File: config.mk
export PLATFORM = ihp-sg13g2
export DESIGN_NAME = counter_seq_flat
export DESIGN_NICKNAME = d
export VERILOG_FILES = /design/src/rtl/counter_seq_if.sv /design/src/rtl/counter_seq.sv /design/src/flat_wrapper.sv
export SDC_FILE = /design/constraint.sdc
export NUM_CORES = 1
export LEC_CHECK = 0
export BUFFER_PORTS_ARGS = -buffer_cell sg13g2_buf_1
export CORE_AREA = 18 18 81 84
export DETAILED_ROUTE_END_ITERATION = 16
export DIE_AREA = 0 0 99 102
export MAX_ROUTING_LAYER = Metal4
export SYNTH_ARGS = -nofsm -noshare
export SYNTH_HDL_FRONTEND = slang
export SYNTH_SLANG_ARGS = --single-unit
File: constraint.sdc
create_clock -name clk -period 2.1 [get_ports clk]
set_clock_uncertainty 0.1 [all_clocks]
set_input_delay 0.42 -clock clk [delete_from_list [all_inputs] [get_ports clk]]
set_output_delay 0.42 -clock clk [all_outputs]
set_load 0.01 [all_outputs]
File: src/rtl/counter_seq_if.sv
// ----------------------------------------------------------------------------
// counter_seq_if
//   Control/status bundle between a sequencer (master) and counter_seq (slave).
//   Signals:
//     enable     master -> slave  count enable; low freezes the counter
//     start_strb master -> slave  one-cycle pulse launching a count sequence
//     cntr       slave  -> master current count (0 when idle), registered
//     strb       slave  -> master one-cycle completion pulse, registered
// ----------------------------------------------------------------------------
interface counter_seq_if #(
   parameter int unsigned dw = 8
);
   logic          enable;
   logic          start_strb;
   logic [dw-1:0] cntr;
   logic          strb;

   modport master (
      output enable,
      output start_strb,
      input  cntr,
      input  strb
   );

   modport slave (
      input  enable,
      input  start_strb,
      output cntr,
      output strb
   );
endinterface : counter_seq_if

File: src/rtl/counter_seq.sv
// ----------------------------------------------------------------------------
// counter_seq
//   Single-shot sequence counter. A start pulse while idle launches a count
//   1, 2, ... max; the edge after reaching max returns the count to 0 and
//   raises strb for one cycle. Idle is recognised externally as cntr == 0.
//   Ports:
//     clk    rising-edge clock
//     reset  asynchronous active-low reset, clears all state
//     bus    counter_seq_if.slave (enable, start_strb in; cntr, strb out)
//   Parameters:
//     dw     counter width in bits (>= 2)
//     max    terminal count, must fit in dw bits; 0 gives an immediate strb
// ----------------------------------------------------------------------------
module counter_seq #(
   parameter int unsigned   dw  = 8,
   parameter logic [dw-1:0] max = 8'h2F
) (
   input  logic                clk,
   input  logic                reset,
   counter_seq_if.slave        bus
);

   localparam logic [dw-1:0] ZERO_C = {dw{1'b0}};
   localparam logic [dw-1:0] ONE_C  = {{(dw-1){1'b0}}, 1'b1};

   typedef enum logic {
      ST_IDLE = 1'b0,
      ST_RUN  = 1'b1
   } state_e;

   state_e        state_q, state_d;
   logic [dw-1:0] cntr_q,  cntr_d;
   logic          strb_q,  strb_d;

   // Next-state logic: strb is a pulse, so it defaults low every cycle.
   always_comb begin
      state_d = state_q;
      cntr_d  = cntr_q;
      strb_d  = 1'b0;
      if (bus.enable) begin
         case (state_q)
            ST_IDLE: begin
               if (bus.start_strb) begin
                  if (max == ZERO_C) begin
                     // Zero-length sequence: complete at once, stay idle.
                     strb_d = 1'b1;
                     cntr_d = ZERO_C;
                  end else begin
                     state_d = ST_RUN;
                     cntr_d  = ONE_C;
                  end
               end else begin
                  cntr_d = ZERO_C;
               end
            end
            ST_RUN: begin
               // start_strb is deliberately not examined here: retriggers
               // and a start coincident with the terminal edge are dropped.
               if (cntr_q == max) begin
                  strb_d  = 1'b1;
                  cntr_d  = ZERO_C;
                  state_d = ST_IDLE;
               end else begin
                  cntr_d = cntr_q + ONE_C;
               end
            end
            default: begin
               state_d = ST_IDLE;
               cntr_d  = ZERO_C;
            end
         endcase
      end else begin
         // Frozen: hold count and state, start pulses are not remembered.
         state_d = state_q;
         cntr_d  = cntr_q;
      end
   end

   // State registers with asynchronous clear; an aborted sequence never strobes.
   always_ff @(posedge clk or negedge reset) begin
      if (!reset) begin
         state_q <= ST_IDLE;
         cntr_q  <= ZERO_C;
         strb_q  <= 1'b0;
      end else begin
         state_q <= state_d;
         cntr_q  <= cntr_d;
         strb_q  <= strb_d;
      end
   end

   assign bus.cntr = cntr_q;
   assign bus.strb = strb_q;

endmodule : counter_seq

File: src/flat_wrapper.sv
// flat-port wrapper written by rule: the top's interface ports become plain ports
module counter_seq_flat 
#(
   parameter int unsigned   dw  = 8,
   parameter logic [dw-1:0] max = 8'h2F
)
  (clk, reset, bus_enable, bus_start_strb, bus_cntr, bus_strb);
  counter_seq_if #(.dw(dw)) bus_i ();
  input  logic clk;
  input  logic reset;
  input wire logic [$bits(bus_i.enable)-1:0] bus_enable;
  input wire logic [$bits(bus_i.start_strb)-1:0] bus_start_strb;
  output wire logic [$bits(bus_i.cntr)-1:0] bus_cntr;
  output wire logic [$bits(bus_i.strb)-1:0] bus_strb;
  assign bus_i.enable = bus_enable;
  assign bus_i.start_strb = bus_start_strb;
  assign bus_cntr = bus_i.cntr;
  assign bus_strb = bus_i.strb;
  counter_seq #(.dw(dw), .max(max)) u_core (.clk(clk), .reset(reset), .bus(bus_i));
endmodule
# Word level (Yosys, flattened, before mapping)
# Cells that the tools add are included.
[op_classes] add_sub_neg=1 mul=0 n_div=0 order_cmp=0 eq_ne=1 n_shift=0 muxes=9 bitwise=1 n_reduce_logical=0
[ops] op="$pmux 8 s2" n=1
[ops] op="$add 8x1->8 const B" n=1
[ops] op="$eq 8x6->1 const B" n=1
[ops] op="$mux 8" n=1
[ops] op="$mux 1" n=6
[ops] op="$pmux 1 s2" n=1
[ops] op="$not 1->1" n=1
[totals] regBits=10 latch_bits=0 ram_bits=0 rom_bits=0 input_bits=4 output_inout_bits=9 mem_count=0

# Logic depth before layout (Yosys ltp)
[depth] word_depth=4 mapped_depth=4

# Worst setup path before layout
# No wires, ideal clock.
[synth_timing] kind="reg2reg" start="reg u_core.cntr_q[0], in the netlist u_core.bus.cntr[0]" end="reg u_core.cntr_q[7], in the netlist u_core.bus.cntr[7]" arrival_time_ps=864 required_ps=1881 slack_ps=1017 stages_incl_launch_ff=5 n_path_buf=0 synth_period_minus_slack_ps=1083 path_cell_list="dfrbpq_1 > and4_2 > nand4_1 > mux2_1 > a21o_1"
[synth_via] elab_chain_len=3 word_cells_on_any_way=4 cone_classes="add/sub: 1; eq/ne: 1; mux: 2"
[synth_rtl] element="start: declaration" line_no="counter_seq.sv:32" source="logic [dw-1:0] cntr_q, cntr_d;"
[synth_rtl] element="start signal: assignment" line_no="counter_seq.sv:87" source="cntr_q <= cntr_d;"
[synth_rtl] element="$add 8x1->8 or $eq 8x6->1 (tied branches)" line_no="counter_seq.sv:64, counter_seq.sv:59"
[synth_rtl] element="$mux 8 *" line_no="counter_seq.sv:59" source="if (cntr_q == max) begin"
[synth_rtl] element="$pmux 8 s2 *" line_no="counter_seq.sv:41" source="case (state_q)"
# Every way passes the cells marked *; elsewhere a longest branch is shown, timed or not.
# A chain may end at the register's enable or synchronous reset.

# Worst setup path in the final report
[layout_timing] start="reg u_core.cntr_q[1], in the netlist u_core.bus.cntr[1]" end="out bus_cntr[1]"
[layout_lines] element="end: declaration" line_no="flat_wrapper.sv:13" source="output wire logic [$bits(bus_i.cntr)-1:0] bus_cntr;"
# No word-level cell between the ends.

==> impl_metrics.tcl <==
set metrics [dict create \
    hpwl_mm 1.43 \
    antenna_found_initial 0 \
    clk_pin_slew_ns 0.06 \
    min_period_over_period_pct 54.8 \
    drt_iter0_markers 87 \
    holdBufCountCts 0 \
    synthCells 57 \
    cp_data_required_time_ns 1.58 \
    coreArea_sq_um 4010 \
    portBuffers 12 \
    first_pass_iters 4 \
    drt-metal2-wl_um 901 \
    grt_max_degree 9 \
    fp.dieH_um 102 \
    synth-compound-area-share_pct 19.9 \
    finalHoldViolations 0 \
    track_usage_pct 3.95 \
    cap_violations 0 \
    synth_xor_area_share_pct 0 \
    cts_sinks 10 \
    dieArea_sq_um 10100 \
    cts_inserted_buffers 3 \
    cp_max_fo 8 \
    synth_flop_cell "dfrbpq_1" \
    synth-warning-count 1 \
    pre_cts_slack_ns 0.857 \
    root_buffer "buf_2" \
    leakagePower_nw 184 \
    start_util_pct 23.6 \
    ant_nets 0 \
    dr_total_vias 481 \
    globalRouteOverflowTotal 0 \
    maxSlewViolCount 0 \
    dp_cells 72 \
    powerDensity_nw_per_um2 566 \
    grt_pass1_vias 488 \
    wl_metal3_um 894 \
    ctsHtreeMaxLevel 1 \
    ir_drop_mv 1.48 \
    grt_first_pass_wirelength_mm 3.12 \
    worstPathArrival_ns 0.63 \
    route.metal4.wl_um 19 \
    drc_errors 0 \
    maxSlewHeadroom_pct 92.0 \
    fp.dieW_um 99 \
    status "finished, final reports clean" \
    mostFrequentLayoutCells "16 x buf_1, 10 x dfrbpq_1, 6 x a21o_1, 5 x a21oi_1, 5 x o21ai_1" \
    syn_nets 61 \
    ys_seq_area_share_pct 51.7 \
    cts_setup_buffers 0 \
    vias_per_cell 6.41 \
    fanout_violations 0 \
    layout_setup_ws_ns 0.949 \
    diodes 0 \
    finalSetupViolations 0 \
    worstMarginPinSlew_ns 0.200 \
    muxShareOfSynthArea_pct 1.92 \
    final_common_cell "buf_1" \
    avgSynthCellArea_sq_um 16.6 \
    post-route-min-period_ns 1.15 \
    place_congestion 0.581 \
    layout.cells.non_filler 75 \
    yosys.area_share.simple_pct 22.6 \
    cts_tree "done" \
    ioPinCount 13 \
    taps 0 \
    grt_setup_unrepaired "false" \
    ys_ff_latch 10 \
    final_nets 81 \
    endpoint_kind "output port" \
    synthDistinctLibCells 17 \
    syn_area_sq_um 947 \
    wirelength_mm 1.82 \
    hp-class "reg -> reg" \
    fmax_mhz 869 \
    rows 17 \
    synth_comb_area_leader "simple AND/OR/NAND/NOR gates" \
    cts_resized 0 \
    syn_to_final_growth_pct 13.6 \
    timing.setup.tns_ns 0 \
    clock_latency_ns 0.16 \
    wire_per_inst_um 24.2 \
    drive_above_1_share_pct 5.33 \
    cts_max_path_buffers 2 \
    start_kind "register" \
    crit_type "reg -> out" \
]
==> registers in the layout, indices dropped and copies added (netlist names) <==
name / flops
u_core.bus.cntr: 8
u_core.state_q: 1
u_core.bus.strb: 1
==> layer usage <==
| metal | share of wire, % | GRT usage, % | up-vias |
|---|---|---|---|
| Metal3 | 49 | 4.91 | 6 |
| Metal4 | 1.0 | 0 | 0 |
| Metal2 | 50 | 6.68 | 222 |
| Metal5 | 0 | - | - |
| Metal1 | - | - | 253 |
==> area by class of cell <==
class	instances	area [sq um]
fill	293	2930
clock buffer	3	27.2
timing repair buffer	16	116
inverter	4	21.8
multi-input combinational	42	421
sequential	10	490
==> worst max-delay path: stages (launching register included) <==
cell and delay (ns):
dfrbpq_1 0.19, buf_1 0.15, buf_1 0.13
==> final timing paths <==
| kind | endpoint | cells after the start | from | slack (ns) |
|---|---|---|---|---|
| max in group asynchronous | u_core.bus.strb$_DFF_PN0_ | 2 | reset | 1.24 |
| worst min register to register | u_core.bus.cntr[6]$_DFFE_PN0P_ | 1 | u_core.bus.cntr[6]$_DFFE_PN0P_ | 0.26 |
| worst max-delay path | bus_cntr[1] | 2 | u_core.bus.cntr[1]$_DFFE_PN0P_ | 0.95 |
| min in group asynchronous | u_core.bus.cntr[2]$_DFFE_PN0P_ | 1 | reset | 0.42 |
| worst max register to register | u_core.bus.cntr[7]$_DFFE_PN0P_ | 4 | u_core.bus.cntr[2]$_DFFE_PN0P_ | 1.03 |
| worst min-delay path | u_core.bus.cntr[6]$_DFFE_PN0P_ | 1 | u_core.bus.cntr[6]$_DFFE_PN0P_ | 0.26 |
==> report_power, final <==
group | total [mW] | switching [mW] | internal (mW)
logic | 0.171 | 0.0987 | 0.0719
clock network | 0.0660 | 0.0374 | 0.0284
registers | 0.372 | 0.0396 | 0.332
==> synthesized netlist by cell type (2+ instances only) <==
library cell  instances  area [sq um]
a21o_1                6          76.2
nor3_1                4          36.3
nand4_1               3          32.7
dfrbpq_1             10           490
nand3_1               3          27.2
inv_1                 4          21.8
a22oi_1               2          21.7
nor2_1                4          29.0
nand2_1               3          21.8
a21oi_1               5          45.4
o21ai_1               5          45.4
nand2b_1              3          27.2
==> cells by family (layout without fill, tap and decap cells) <==
kind of cell / count (synthesis) / count (layout)
multiplexers: 1 / 1
buffers and inverters: 5 / 23
flip-flops: 10 / 10
AND/OR/NAND/NOR: 23 / 23
AO/OA/AOI/OAI: 18 / 18
==> stage by stage <==
step           hold WS [ns]  power [mW]  util [%]  area [sq um]
6_report              0.260       0.609      26.8          1080
4_1_cts               0.263       0.614      26.8          1080
3_3_place_gp          0.245       0.542      26.2          1050
3_5_place_dp          0.245       0.548      26.2          1050
5_1_grt               0.278       0.653      26.8          1080
2_1_floorplan         0.219       0.476         -           947
No activity file was read; power rests on OpenSTA's default activity.
